$ cat src/rtl/y86_pkg.sv
`default_nettype none
// ============================================================================
// Module   : y86_pkg
// Purpose  : Shared constants for the Y86-64 memory stage. Holds the icode
//            values, stat codes, memory-operation enum and FSM state codes.
// Ports    : none (package)
// Revision : 1.0 - initial release
// ============================================================================
package y86_pkg;

  // Instruction codes
  localparam logic [3:0] IHALT   = 4'h0;
  localparam logic [3:0] INOP    = 4'h1;
  localparam logic [3:0] IRRMOVQ = 4'h2;
  localparam logic [3:0] IIRMOVQ = 4'h3;
  localparam logic [3:0] IRMMOVQ = 4'h4;
  localparam logic [3:0] IMRMOVQ = 4'h5;
  localparam logic [3:0] IOPQ    = 4'h6;
  localparam logic [3:0] IJXX    = 4'h7;
  localparam logic [3:0] ICALL   = 4'h8;
  localparam logic [3:0] IRET    = 4'h9;
  localparam logic [3:0] IPUSHQ  = 4'hA;
  localparam logic [3:0] IPOPQ   = 4'hB;

  // Status codes
  localparam logic [3:0] SAOK = 4'd1;
  localparam logic [3:0] SHLT = 4'd2;
  localparam logic [3:0] SADR = 4'd3;
  localparam logic [3:0] SINS = 4'd4;

  typedef enum logic [1:0] {
    OP_NONE = 2'd0,
    OP_RD   = 2'd1,
    OP_WR   = 2'd2
  } mem_op_e;

  // Memory-stage FSM states
  localparam logic [1:0] ST_IDLE = 2'd0;
  localparam logic [1:0] ST_REQ  = 2'd1;
  localparam logic [1:0] ST_WAIT = 2'd2;
  localparam logic [1:0] ST_DONE = 2'd3;

endpackage : y86_pkg
`default_nettype wire

$ cat src/rtl/mem_op_decode.sv
`default_nettype none
// ============================================================================
// Module   : mem_op_decode
// Purpose  : Combinational decode of the M-stage icode into a memory op,
//            the effective byte address and an address-legality flag.
// Ports    : icode_i  - icode in M
//            val_e_i  - ALU result (address for rmmovq/mrmovq/pushq/call)
//            val_a_i  - address for popq/ret
//            op_o     - OP_NONE / OP_RD / OP_WR
//            addr_o   - selected byte address
//            legal_o  - 1 when the 8-byte access fits inside the memory
// Revision : 1.0 - initial release
// ============================================================================
module mem_op_decode
  import y86_pkg::*;
#(
  parameter int unsigned MEM_BYTES = 8192,
  parameter bit          ALIGN_CHK = 1'b0
) (
  input  logic [3:0]  icode_i,
  input  logic [63:0] val_e_i,
  input  logic [63:0] val_a_i,
  output mem_op_e     op_o,
  output logic [63:0] addr_o,
  output logic        legal_o
);

  // Highest address at which a full quad-word still fits. The compare is on
  // all 64 bits, so huge addresses never wrap back into range.
  localparam logic [63:0] LAST_ADDR = 64'(MEM_BYTES) - 64'd8;

  always_comb begin
    op_o   = OP_NONE;
    addr_o = val_e_i;
    case (icode_i)
      IRMMOVQ, ICALL, IPUSHQ: op_o = OP_WR;
      IMRMOVQ:                op_o = OP_RD;
      IPOPQ, IRET: begin
        op_o   = OP_RD;
        addr_o = val_a_i;
      end
      default:                op_o = OP_NONE;
    endcase
  end

  always_comb begin
    legal_o = (addr_o <= LAST_ADDR);
    if (ALIGN_CHK && (addr_o[2:0] != 3'd0)) begin
      legal_o = 1'b0;
    end
  end

endmodule : mem_op_decode
`default_nettype wire

$ cat src/rtl/mem_stage_ctrl.sv
`default_nettype none
// ============================================================================
// Module   : mem_stage_ctrl
// Purpose  : Sequences the pipeline memory stage onto a single-port,
//            variable-latency data memory (req/gnt/rvalid), stalls the
//            pipeline until the access completes, range-checks addresses
//            and aborts hung accesses with SADR.
// Ports    : clk, rst               - clock, synchronous active-high reset
//            M_valid/M_icode/M_stat - M-register instruction info
//            M_valE/M_valA          - address / store data
//            m_stall                - hold M and upstream this cycle
//            m_valM/m_stat          - registered read data / final status
//            m_done                 - one-cycle completion pulse
//            mem_req/we/addr/wdata  - request side of the memory port
//            mem_gnt/rvalid/rdata   - response side of the memory port
// Revision : 1.0 - initial release
// ============================================================================
module mem_stage_ctrl
  import y86_pkg::*;
#(
  parameter int unsigned MEM_BYTES = 8192,
  parameter int unsigned TIMEOUT   = 15,
  parameter bit          ALIGN_CHK = 1'b0
) (
  input  logic        clk,
  input  logic        rst,
  input  logic        M_valid,
  input  logic [3:0]  M_icode,
  input  logic [3:0]  M_stat,
  input  logic [63:0] M_valE,
  input  logic [63:0] M_valA,
  output logic        m_stall,
  output logic [63:0] m_valM,
  output logic [3:0]  m_stat,
  output logic        m_done,
  output logic        mem_req,
  output logic        mem_we,
  output logic [63:0] mem_addr,
  output logic [63:0] mem_wdata,
  input  logic        mem_gnt,
  input  logic        mem_rvalid,
  input  logic [63:0] mem_rdata
);

  localparam logic [3:0] TIMEOUT_C = 4'(TIMEOUT);

  mem_op_e     dec_op;
  logic [63:0] dec_addr;
  logic        dec_legal;
  logic        issue;
  logic [3:0]  timer_inc;

  logic [1:0]  state_q,  state_d;
  logic [3:0]  timer_q,  timer_d;
  logic        req_q,    req_d;
  logic        we_q,     we_d;
  logic [63:0] addr_q,   addr_d;
  logic [63:0] wdata_q,  wdata_d;
  logic [63:0] valm_q,   valm_d;
  logic [3:0]  stat_q,   stat_d;

  mem_op_decode #(
    .MEM_BYTES (MEM_BYTES),
    .ALIGN_CHK (ALIGN_CHK)
  ) u_decode (
    .icode_i (M_icode),
    .val_e_i (M_valE),
    .val_a_i (M_valA),
    .op_o    (dec_op),
    .addr_o  (dec_addr),
    .legal_o (dec_legal)
  );

  assign issue = M_valid && (M_stat == SAOK) && (dec_op != OP_NONE);

  // Saturating increment; the timer is only meaningful inside WAIT.
  assign timer_inc = (timer_q == 4'hF) ? timer_q : (timer_q + 4'd1);

  always_comb begin
    state_d = state_q;
    timer_d = timer_q;
    req_d   = req_q;
    we_d    = we_q;
    addr_d  = addr_q;
    wdata_d = wdata_q;
    valm_d  = valm_q;
    stat_d  = stat_q;
    case (state_q)
      ST_IDLE: begin
        if (issue) begin
          if (dec_legal) begin
            // Latch everything the access needs so later M_* changes
            // cannot disturb the request.
            state_d = ST_REQ;
            req_d   = 1'b1;
            we_d    = (dec_op == OP_WR);
            addr_d  = dec_addr;
            wdata_d = M_valA;
          end else begin
            state_d = ST_DONE;
            stat_d  = SADR;
          end
        end else begin
          stat_d = M_stat;
        end
      end
      ST_REQ: begin
        // A simultaneous rvalid is not a response to this request yet.
        if (mem_gnt) begin
          state_d = ST_WAIT;
          req_d   = 1'b0;
          timer_d = 4'd0;
        end
      end
      ST_WAIT: begin
        timer_d = timer_inc;
        if (mem_rvalid) begin
          state_d = ST_DONE;
          stat_d  = SAOK;
          if (!we_q) begin
            valm_d = mem_rdata;
          end
        end else if (timer_inc == TIMEOUT_C) begin
          // Compare the incremented count so the abort follows exactly
          // TIMEOUT cycles spent in WAIT.
          state_d = ST_DONE;
          stat_d  = SADR;
        end
      end
      ST_DONE: state_d = ST_IDLE;
      default: state_d = ST_IDLE;
    endcase
  end

  always_ff @(posedge clk) begin
    if (rst) begin
      state_q <= ST_IDLE;
      timer_q <= 4'd0;
      req_q   <= 1'b0;
      we_q    <= 1'b0;
      addr_q  <= 64'd0;
      wdata_q <= 64'd0;
      valm_q  <= 64'd0;
      stat_q  <= SAOK;
    end else begin
      state_q <= state_d;
      timer_q <= timer_d;
      req_q   <= req_d;
      we_q    <= we_d;
      addr_q  <= addr_d;
      wdata_q <= wdata_d;
      valm_q  <= valm_d;
      stat_q  <= stat_d;
    end
  end

  // Stall already in IDLE when an access starts, so M holds until DONE.
  assign m_stall   = ((state_q == ST_IDLE) && issue) ||
                     (state_q == ST_REQ) || (state_q == ST_WAIT);
  assign m_done    = (state_q == ST_DONE);
  assign m_valM    = valm_q;
  assign m_stat    = stat_q;
  assign mem_req   = req_q;
  assign mem_we    = we_q;
  assign mem_addr  = addr_q;
  assign mem_wdata = wdata_q;

endmodule : mem_stage_ctrl
`default_nettype wire

$ cat config.mk
export PLATFORM = ihp-sg13g2
export DESIGN_NAME = mem_stage_ctrl
export DESIGN_NICKNAME = d
export VERILOG_FILES = /design/src/rtl/y86_pkg.sv /design/src/rtl/mem_op_decode.sv /design/src/rtl/mem_stage_ctrl.sv
export SDC_FILE = /design/constraint.sdc
export NUM_CORES = 1
export LEC_CHECK = 0
export BUFFER_PORTS_ARGS = -buffer_cell sg13g2_buf_2
export CELL_PAD_IN_SITES_DETAIL_PLACEMENT = 0
export CELL_PAD_IN_SITES_GLOBAL_PLACEMENT = 1
export CORE_MARGIN = 20
export CORE_UTILIZATION = 38
export DETAILED_ROUTE_END_ITERATION = 7
export GPL_TIMING_DRIVEN = 1
export MAX_ROUTING_LAYER = Metal4
export PLACE_DENSITY = 0.79
export SYNTH_ARGS = -nofsm -noshare
export SYNTH_HDL_FRONTEND = slang
export SYNTH_HIERARCHICAL = 1
export SYNTH_SLANG_ARGS = --single-unit
$ cat constraint.sdc
create_clock -name clk -period 2 [get_ports clk]
set_clock_uncertainty 0.1 [all_clocks]
set_input_delay 0.4 -clock clk [delete_from_list [all_inputs] [get_ports clk]]
set_output_delay 0.4 -clock clk [all_outputs]
set_load 0.01 [all_outputs]
$ cat ihp-sg13g2_excerpts/config.mk
# Some lines of ihp-sg13g2/config.mk
# A value set with ?= is a default, which the design's own settings replace.
export DONT_USE_CELLS += \
sg13g2_lgcp_1 \
sg13g2_sighold \
sg13g2_slgcp_1 \
sg13g2_dfrbp_2
export MIN_ROUTING_LAYER    ?= Metal2
export MAX_ROUTING_LAYER    ?= Metal5
$ cat ihp-sg13g2_excerpts/tech.lef
# Some lines of ihp-sg13g2/lef/sg13g2_tech.lef
LAYER Metal1
  TYPE ROUTING ;
  DIRECTION HORIZONTAL ;
  PITCH 0.42 ;
  WIDTH 0.16 ;
END Metal1
LAYER Metal2
  TYPE ROUTING ;
  DIRECTION VERTICAL ;
  PITCH 0.48 ;
  WIDTH 0.20 ;
END Metal2
LAYER Metal3
  TYPE ROUTING ;
  DIRECTION HORIZONTAL ;
  PITCH 0.42 ;
  WIDTH 0.20 ;
END Metal3
LAYER Metal4
  TYPE ROUTING ;
  DIRECTION VERTICAL ;
  PITCH 0.48 ;
  WIDTH 0.20 ;
END Metal4
LAYER Metal5
  TYPE ROUTING ;
  DIRECTION HORIZONTAL ;
  PITCH 0.42 ;
  WIDTH 0.20 ;
END Metal5
# Some lines of ihp-sg13g2/lef/sg13g2_stdcell.lef
SITE CoreSite
  CLASS CORE ;
  SIZE 0.48 BY 3.78 ;
END CoreSite
$ cat ihp-sg13g2_excerpts/setRC.tcl
# Some lines of ihp-sg13g2/setRC.tcl
# kohm/um and pF/um, for estimates until the routed wires are extracted.
set_layer_rc -layer Metal2 -resistance 2.53519E-03 -capacitance 1.69121E-04
set_layer_rc -layer Metal3 -resistance 1.54329E-03 -capacitance 1.82832E-04
set_layer_rc -layer Metal4 -resistance 6.31424E-04 -capacitance 1.66454E-04
set_layer_rc -layer Metal5 -resistance 6.84051E-04 -capacitance 8.57431E-05
set_wire_rc -signal -resistance 2.07259E-03 -capacitance 1.73072E-04
set_wire_rc -clock -resistance 2.48603E-03 -capacitance 1.44812E-04
$ cat ihp-sg13g2_excerpts/cells.lib
/* An excerpt, not the whole library; the values are those that the flow read. Cells: for some kinds
   of gate, the type with the most instances after synthesis. It also covers part of the worst setup
   path after layout. Delay tables are given for some arcs of that path. Where several tables fit an
   arc's edges, the slowest sets its delay; tables that set no delay on this path are left out.
   Other cells, attributes and tables are omitted. */
/* ihp-sg13g2/lib/sg13g2_stdcell_typ_1p20V_25C.lib */
library (sg13g2_stdcell_typ_1p20V_25C) {
  delay_model : table_lookup;
  capacitive_load_unit (1,pf);
  leakage_power_unit : "1pW";
  time_unit : "1ns";
  voltage_unit : "1V";
  input_threshold_pct_fall : 50;
  input_threshold_pct_rise : 50;
  nom_temperature : 25;
  nom_voltage : 1.2;
  output_threshold_pct_fall : 50;
  output_threshold_pct_rise : 50;
  slew_lower_threshold_pct_fall : 20;
  slew_lower_threshold_pct_rise : 20;
  slew_upper_threshold_pct_fall : 80;
  slew_upper_threshold_pct_rise : 80;
  operating_conditions (sg13g2_stdcell_typ_1p20V_25C) {
    process : 1;
    temperature : 25;
    voltage : 1.2;
  }
  lu_table_template (TIMING_DELAY_7x7ds1) {
    variable_1 : input_net_transition;
    variable_2 : total_output_net_capacitance;
  }
  cell (sg13g2_a21oi_1) {
    area : 9.072;
    cell_leakage_power : 114.477;
    pin (Y) {
      direction : "output";
      function : "!((A1*A2)+B1)";
    }
    pin (A1) {
      direction : "input";
      capacitance : 0.00301392;
    }
    pin (A2) {
      direction : "input";
      capacitance : 0.00304949;
    }
    pin (B1) {
      direction : "input";
      capacitance : 0.00287829;
    }
  }
  cell (sg13g2_a221oi_1) {
    area : 14.5152;
    pin (Y) {
      direction : "output";
      function : "!((A1*A2)+(B1*B2)+C1)";
      timing () {
        related_pin : "A2";
        timing_sense : negative_unate;
        timing_type : combinational;
        when : "(A1 * !B1 * !B2 * !C1)";
        cell_fall (TIMING_DELAY_7x7ds1) {
          index_1 ("0.0186, 0.0966, 0.174, 0.3294, 0.6408, 1.263, 2.5074");
          index_2 ("0.001, 0.0234, 0.039, 0.0648, 0.108, 0.18, 0.3");
          values ( \
            "0.0552026, 0.155315, 0.220844, 0.327872, 0.505909, 0.801355, 1.29329", \
            "0.0883934, 0.192661, 0.25844, 0.365528, 0.543579, 0.839288, 1.33081", \
            "0.112074, 0.226075, 0.293782, 0.401708, 0.579876, 0.87565, 1.36818", \
            "0.147756, 0.282244, 0.356759, 0.470356, 0.651347, 0.947513, 1.43954", \
            "0.198737, 0.371859, 0.460826, 0.589753, 0.785599, 1.09101, 1.58485", \
            "0.266986, 0.505638, 0.619567, 0.780686, 1.01003, 1.34929, 1.86871", \
            "0.356952, 0.690319, 0.850505, 1.06355, 1.35743, 1.76887, 2.35952" \
          );
        }
      }
    }
    pin (A1) {
      direction : "input";
      capacitance : 0.00296655;
    }
    pin (A2) {
      direction : "input";
      capacitance : 0.00300247;
    }
    pin (B1) {
      direction : "input";
      capacitance : 0.00292453;
    }
    pin (B2) {
      direction : "input";
      capacitance : 0.00302059;
    }
    pin (C1) {
      direction : "input";
      capacitance : 0.0028559;
    }
  }
  cell (sg13g2_dfrbpq_1) {
    area : 48.9888;
    cell_leakage_power : 510.516;
    pin (Q) {
      direction : "output";
      function : "IQ";
    }
    pin (CLK) {
      direction : "input";
      capacitance : 0.00276968;
    }
    pin (D) {
      direction : "input";
      capacitance : 0.00141962;
    }
    pin (RESET_B) {
      direction : "input";
      capacitance : 0.00508666;
    }
    ff (IQ,IQN) {
      clear : "RESET_B'";
      clocked_on : "CLK";
      next_state : "D";
    }
  }
  cell (sg13g2_nand2_1) {
    area : 7.2576;
    cell_leakage_power : 81.2456;
    pin (Y) {
      direction : "output";
      function : "!(A*B)";
    }
    pin (A) {
      direction : "input";
      capacitance : 0.00288593;
    }
    pin (B) {
      direction : "input";
      capacitance : 0.00297812;
    }
  }
  cell (sg13g2_nor4_2) {
    area : 21.7728;
    pin (Y) {
      direction : "output";
      function : "!(A+B+C+D)";
      timing () {
        related_pin : "A";
        timing_sense : negative_unate;
        timing_type : combinational;
        cell_rise (TIMING_DELAY_7x7ds1) {
          index_1 ("0.0186, 0.0966, 0.174, 0.3294, 0.6408, 1.263, 2.5074");
          index_2 ("0.001, 0.0468, 0.078, 0.1296, 0.216, 0.36, 0.6");
          values ( \
            "0.111204, 0.386114, 0.570494, 0.875226, 1.38517, 2.23498, 3.65122", \
            "0.13666, 0.41212, 0.597162, 0.9026, 1.41326, 2.26325, 3.67965", \
            "0.153314, 0.431654, 0.616906, 0.92241, 1.43355, 2.28362, 3.69974", \
            "0.175937, 0.465974, 0.651832, 0.95763, 1.47227, 2.31937, 3.73643", \
            "0.202236, 0.523651, 0.715443, 1.02435, 1.53574, 2.3867, 3.80406", \
            "0.226634, 0.61119, 0.819002, 1.14323, 1.66535, 2.51877, 3.93516", \
            "0.251214, 0.738489, 0.981652, 1.3404, 1.89618, 2.77534, 4.20275" \
          );
        }
      }
    }
    pin (A) {
      direction : "input";
      capacitance : 0.00575888;
    }
    pin (B) {
      direction : "input";
      capacitance : 0.00571716;
    }
    pin (C) {
      direction : "input";
      capacitance : 0.00567206;
    }
    pin (D) {
      direction : "input";
      capacitance : 0.00553397;
    }
  }
  cell (sg13g2_o21ai_1) {
    area : 9.072;
    cell_leakage_power : 126.64;
    pin (Y) {
      direction : "output";
      function : "!((A1+A2)*B1)";
    }
    pin (A1) {
      direction : "input";
      capacitance : 0.00337155;
    }
    pin (A2) {
      direction : "input";
      capacitance : 0.0033406;
    }
    pin (B1) {
      direction : "input";
      capacitance : 0.00320963;
    }
  }
}
# After elaboration in Yosys (flattened, before gate mapping)
# Cells that the tools add are included.
# word_totals
ff_bits	204
wordCells	68
output_inout_bits	200
# classes
mux	20
eq_ne	18
n_reduce_logical	19
bitwise_logic	1
addsub	1
n_lt_le_gt_ge	1
# op_table
operator	n
$le 64x13->1 const B	1
$mux 64	1
$eq 4x4->1 const B	6
$mux 4	6
$pmux 4 s2	2
$reduce_and 3->1	4
$mux 2	5
$eq 4x3->1 const B	2
$pmux 2 s4	1
$reduce_bool 2->1	4
$eq 2x2->1 const B	3
$ne 2x2->1 const B	3
$ne 3x3->1 const B	2
$reduce_or 3->1	2
$add 4x1->4 const B	1
$eq 4x1->1 const B	1
$pmux 2 s2	1
$reduce_and 4->1	1
$logic_and 1x1->1	3
$mux 1	3
$eq 2x1->1 const B	1
$logic_not 2->1	1
$logic_or 1x1->1	2
$pmux 1 s2	1
3 further kinds	3

# Depth between registers and ports, before layout
# logic_depth
ltp_word	8
ltp_mapped	12
mapped_depth_nobuf	8

# Modules after synthesis
# Netlist, hierarchy kept.
# by_module_without_submodules
mod	seq_area_each_um2	area_each_um2	cells_per_inst	n_inst
mem_stage_ctrl	9993.7	16677.9	946	1
mem_op_decode	0.0	1955.8	132	1

# Least setup slack after synthesis
# Ideal clock, no wire load.
# synth_path
path_kind	input to register
startpoint	in M_icode[2]
endpoint	reg stat_q[1], in the netlist m_stat[1]
path_buffers	2
slack_ns	0.189
stages	9
arrival_time_ns	1.589
cell_sequence	nand3b_1 -> buf_4 -> buf_8 -> nor4_2 -> a22oi_1 -> nor4_1 -> nand2_1 -> o21ai_1 -> mux2_1
# synth_between
word_cells_on_any_way	18
cone_classes	order compare (1); eq/ne (7); mux (4); reduce/logical (6)
# synth_lines
item	line	rtl
start, declared	mem_stage_ctrl.sv:28	input logic [3:0] M_icode,
$eq 4x4->1	mem_op_decode.sv:35	case (icode_i)
$reduce_or 2->1 (*)	mem_op_decode.sv:35	
$mux 64 (*)	mem_op_decode.sv:35	
$le 64x13->1 (*)	mem_op_decode.sv:47	legal_o = (addr_o <= LAST_ADDR);
via dec_legal	mem_stage_ctrl.sv:49	logic dec_legal;
$ne 3x3->1 (no line) (*)	-	
$reduce_and 3->1 (no line) (*)	-	
end signal, assigned	mem_stage_ctrl.sv:153	stat_q <= stat_d;
end, declared	mem_stage_ctrl.sv:60	logic [3:0] stat_q, stat_d;
# The timed path passes the listed nets; every way through them passes the cells marked *.
# A chain may end at the register's enable or synchronous reset.

# Final worst setup path
# layout_path
startpoint	in M_icode[2]
endpoint	reg addr_q[34], in the netlist mem_addr[34]
# layout_between
word_cells_on_any_way	15
cone_classes	order compare (1); eq/ne (6); mux (2); reduce/logical (6)
# layout_lines
item	line	rtl
$eq 4x4->1	mem_op_decode.sv:35	
$reduce_or 2->1 (*)	mem_op_decode.sv:35	
$mux 64 (*)	mem_op_decode.sv:35	
$le 64x13->1 (*)	mem_op_decode.sv:47	
via dec_legal	mem_stage_ctrl.sv:49	
$reduce_and 3->1 (no line) (*)	-	
end signal, assigned	mem_stage_ctrl.sv:150	addr_q <= addr_d;
end, declared	mem_stage_ctrl.sv:57	logic [63:0] addr_q, addr_d;
# Marks and branches as above.

# Use of the excerpt's cells after synthesis
# synth_cell_usage
cell_type	n	area_um2
dfrbpq_1	204	9993.7
a21oi_1	201	1823.5
nand2_1	134	972.5
o21ai_1	132	1197.5
a221oi_1	3	43.5
nor4_2	2	43.5
other types (23)	402	4559.4
all cells	1078	18633.7

# Worst setup path after layout, arc by arc
# Extracted parasitics: loads include the wires, and delays are computed at the effective capacitance, not at the whole load.
# layout_launch
path_kind	input to register
input_arrival_ns	0.4000
# layout_path_arcs
cell_type	arc	edges	input_wire_delay_ns	in_slew_ns	fanout	load_pF	arc_delay_ns	t_out_ns
buf_2	A to X	fall to fall	0.0000	0.0001	2	0.0142	0.0700	0.4701
nand3b_1	A_N to Y	fall to fall	0.0003	0.0333	2	0.0123	0.1514	0.6218
buf_2	A to X	fall to fall	0.0001	0.1246	5	0.0212	0.1340	0.7558
buf_4	A to X	fall to fall	0.0001	0.0468	6	0.0333	0.0984	0.8543
nand2_1	B to Y	fall to rise	0.0001	0.0394	2	0.0086	0.0566	0.9110
a221oi_1	A2 to Y	rise to fall	0.0001	0.0498	1	0.0109	0.1132	1.0243
buf_2	A to X	fall to fall	0.0002	0.1102	1	0.0113	0.1156	1.1401
nor4_2	A to Y	fall to rise	0.0002	0.0324	2	0.0106	0.1730	1.3133
and2_2	A to X	rise to rise	0.0002	0.1619	3	0.0318	0.1941	1.5075
buf_8	A to X	rise to rise	0.0007	0.0828	2	0.0188	0.0940	1.6022
buf_8	A to X	rise to rise	0.0001	0.0256	8	0.0491	0.0775	1.6799
buf_2	A to X	rise to rise	0.0014	0.0367	5	0.0214	0.0960	1.7773
nand3_1	C to Y	rise to fall	0.0001	0.0537	1	0.0137	0.1469	1.9243
a21oi_1	A1 to Y	fall to rise	0.0003	0.1361	1	0.0019	0.0858	2.0104
# layout_capture
arrival_time_ns	2.0104
required_time_ns	2.0769
slack_ns	0.0665

==> metrics.txt <==
outcome=finished, final reports clean; nets@finish=about 2100; CTS sink cnt=204; TritonCTS buffer count=31; Iteration-0 DRC Markers=670; Crit. End Element=flop; largest family of logic cells by synthesized area=compound AO/OA/AOI/OAI gates; Root Buffer=buf_8; Synth area leaders=dfrbpq_1, a21oi_1, mux2_1, o21ai_1, nand3_1; Site Rows=between 50 and 60; Gate power share=5.4%; vias per cell=5.668; hold_buf cts=0; Max-Slew Margin vs Limit=89.45%; final setup violating endpoints=0; Metal2 wire length=31490 microns; top routing layer used=Metal4; Startpoint Class=input port; cells after synthesis=1078; CTS tree=done; Sequential Power Share=58.3%; top-area cell type share of the netlist area=53.63%; clock slew at reported path FFs=0.03 ns; synth-to-layout area growth=45.31%; FF+latch count, synth=~200; Worst-Skew Late Latency=~0.30 ns; Total GRT Usage=16.13%; Metal4 wire len=2038 microns; cell mode on critical path=buf_2; Clock Power Share=36.3%; maximum vdd drop=19740 uV; setup ws final=0.06646 ns; initial antenna violation count=0; Fmax achieved=about 0.52 GHz; vias in the first global route=11156; XOR/XNOR Fraction of Synth Area=0%; core box area=0.04768 sq mm; post-DR wirelength/cell=around 33 microns; Worst path slowest cell=and2_2; Via Count=10837; first-pass GRT wire length=about 90000 microns; crit-path max FO=8; largest net degree at the start of global routing=9; post-layout instance area=0.02708 sq mm; max-fanout violation count=0; GPL Wtd Cong=0.7535; Worst-Margin Slew=0.2644 ns; Cell Pwr Density=351.4 mW/mm^2; critical path arrival=2.01 ns; initial core utilization=between 30% and 40%; Place WS=-0.2977 ns; critical path, cell by cell=buf_2 -> nand3b_1 -> buf_2 -> buf_4 -> nand2_1 -> a221oi_1 -> buf_2 -> nor4_2 -> and2_2 -> buf_8 -> buf_8 -> buf_2 -> nand3_1 -> a21oi_1; antenna cells=0; Max H-tree Level=2; RSZ-0062 raised after global routing=yes; fin util=between 50 and 60%; worst hold slack=about 0.17 ns; Setup Crit Path Kind=in -> reg; n_taps=0; first drt pass iteration count=4; total congestion overflow=0; worst min-delay path startpoint=mem_rdata[38]; die width=~260 microns; min Tclk post-route=1.934 ns; Residual DRC=0; NetSw=between 1.5 and 2 mW; Hold Crit Depth=3; mux cell area share after synthesis=6.524%; antenna-violating nets left=0; r2r worst-path depth=7; Die Ht=about 260 microns; reg2reg setup slack=0.54 ns; CP Data Required Time=2.08 ns; Setup TNS Final=0 ns; Post-Syn Area=0.01863 sq mm; Synth warnings=4; Hold Crit Class=in -> reg; Worst R2R Start=state_q[1]; WHS Endpoint=m_valM[38]; Ports=405; routed wl Metal3=29240 microns; Yosys cell types=29; share of layout cells above drive strength 1=27.98%; Final Max Slew Viols=0; Period Utilization, post-route=96.68%; sequential element share of the synthesized area=53.63%; final hold vios=0; simple-gate share of the synthesized area=between 10% and 20%; Avg Inst Size Synth=approximately 17 sq um; DIE AREA=0.06835 sq mm; Power Internal=7.991 mW; leak pwr=between 1000 and 1500 nW; number of max-cap violations=0; clk buf depth=3; critical path's largest stage delay=0.19 ns; DP Area=0.02555 sq mm; Compound-Gate Fraction of Synth Area=between 10% and 20%; Buffers on Ports=approximately 400; Post-DP HPWL=53750 microns; total wire length=62770 microns; Net Sw Frac=between 15 and 20%; worst reg2reg path endpoint=m_valM[21]; cell taking the most area after synthesis=dfrbpq_1
## how the worst max path moves through the flow
stage / from / to / slack (ns) / cells after the start
2_1_floorplan: M_icode[2] / m_stat[1] / 0.19 / 9
3_3_place_gp: M_icode[0] / mem_addr[34] / -0.32 / 14
3_5_place_dp: M_icode[2] / mem_addr[34] / -0.30 / 14
4_1_cts: M_icode[2] / m_stall / 0.007 / 10
5_1_grt: M_icode[2] / mem_addr[56] / -0.03 / 14
6_report: M_icode[2] / mem_addr[34] / 0.07 / 14
## synth_stat cells
master / instances
a21oi_1: 201
a221oi_1: 3
a22oi_1: 4
and2_1: 5
and3_1: 2
and4_1: 5
buf_1: 30
buf_2: 48
buf_4: 17
buf_8: 12
dfrbpq_1: 204
inv_1: 10
mux2_1: 67
nand2_1: 134
nand2b_1: 4
nand3_1: 130
nand3b_1: 1
nand4_1: 6
nor2_1: 8
nor2_2: 1
nor2b_1: 10
nor3_1: 10
nor4_1: 17
nor4_2: 2
o21ai_1: 132
or2_1: 3
or3_1: 2
or4_1: 9
tiehi: 1
## cell families after synthesis
kind of cell,count (synthesis)
AOI/OAI and AO/OA,340
buffers and inverters,117
DFF,204
muxes,67
other,1
and+or+nand+nor,349
## state kept, by name, summed over array words and instances, names as in the netlist
signal,flops
state_q,2
m_stat,4
mem_req,1
timer_q,4
mem_we,1
mem_addr,64
m_valM,64
mem_wdata,64
## power by group through the flow
stage / registers, mW / clock network, mW / logic (mW)
6_report: 5.55 / 3.45 / 0.515
5_1_grt: 5.55 / 3.61 / 0.561
4_1_cts: 5.55 / 3.47 / 0.500
3_5_place_dp: 5.60 / 0 / 0.498
3_3_place_gp: 5.60 / 0 / 0.497
2_1_floorplan: 5.60 / 0 / 0.199
## cell usage in the layout, fill, tap and decap left out, types with 3 or more instances in the layout
cell type / netlist / layout
buf_2: 48 / 428
buf_1: 30 / 212
dfrbpq_1: 204 / 204
tiehi: 1 / 204
a21oi_1: 201 / 200
nand2_1: 134 / 133
o21ai_1: 132 / 132
nand3_1: 130 / 130
mux2_1: 67 / 67
buf_8: 12 / 36
buf_16: 0 / 31
buf_4: 17 / 30
nor4_1: 17 / 16
nor2b_1: 10 / 10
inv_1: 10 / 10
nor3_1: 10 / 10
or4_1: 9 / 9
nor2_1: 8 / 6
nand4_1: 6 / 6
and4_1: 5 / 5
and2_1: 5 / 4
nand2b_1: 4 / 4
a22oi_1: 4 / 4
nor2_2: 1 / 3
a221oi_1: 3 / 3
or2_1: 3 / 3
nor4_2: 2 / 3
## layer usage
metal	track usage (%)	vias up
Metal5	-	-
Metal4	0.3530	0
Metal3	19.45	257
Metal2	27.67	5118
Metal1	-	5462
## critical path: cells and delay by family
kind                   cells  cell delay [ns]
AND/OR/NAND/NOR            5             0.72
buffers and inverters      7             0.69
AO/OA/AOI/OAI              2             0.20
## layout make-up
class                           count  area (sq um)
Clock inverter                      1         10.89
Sequential cell                   204          9994
Fill cell                        2707         20600
Multi-Input combinational cell    756          7425
Clock buffer                       33          1388
Tie cell                          204          1481
Timing Repair Buffer              704          6724
Inverter                           10         54.43
## metrics by stage
step,instances,total power [mW]
after global placement,1869,6.093
after floorplan,1281,5.797
after detailed placement,1871,6.095
after CTS,1905,9.519
after global routing,1912,9.723
final,1912,9.515
## timing repair
| item | CTS | global route |
|---|---|---|
| setup buffers | 0 | 7 |
| endpoints found under the setup margin | 0 | 134 |
| gates resized for setup | 0 | 15 |
Note: power is estimated with default switching activity, not from simulation.
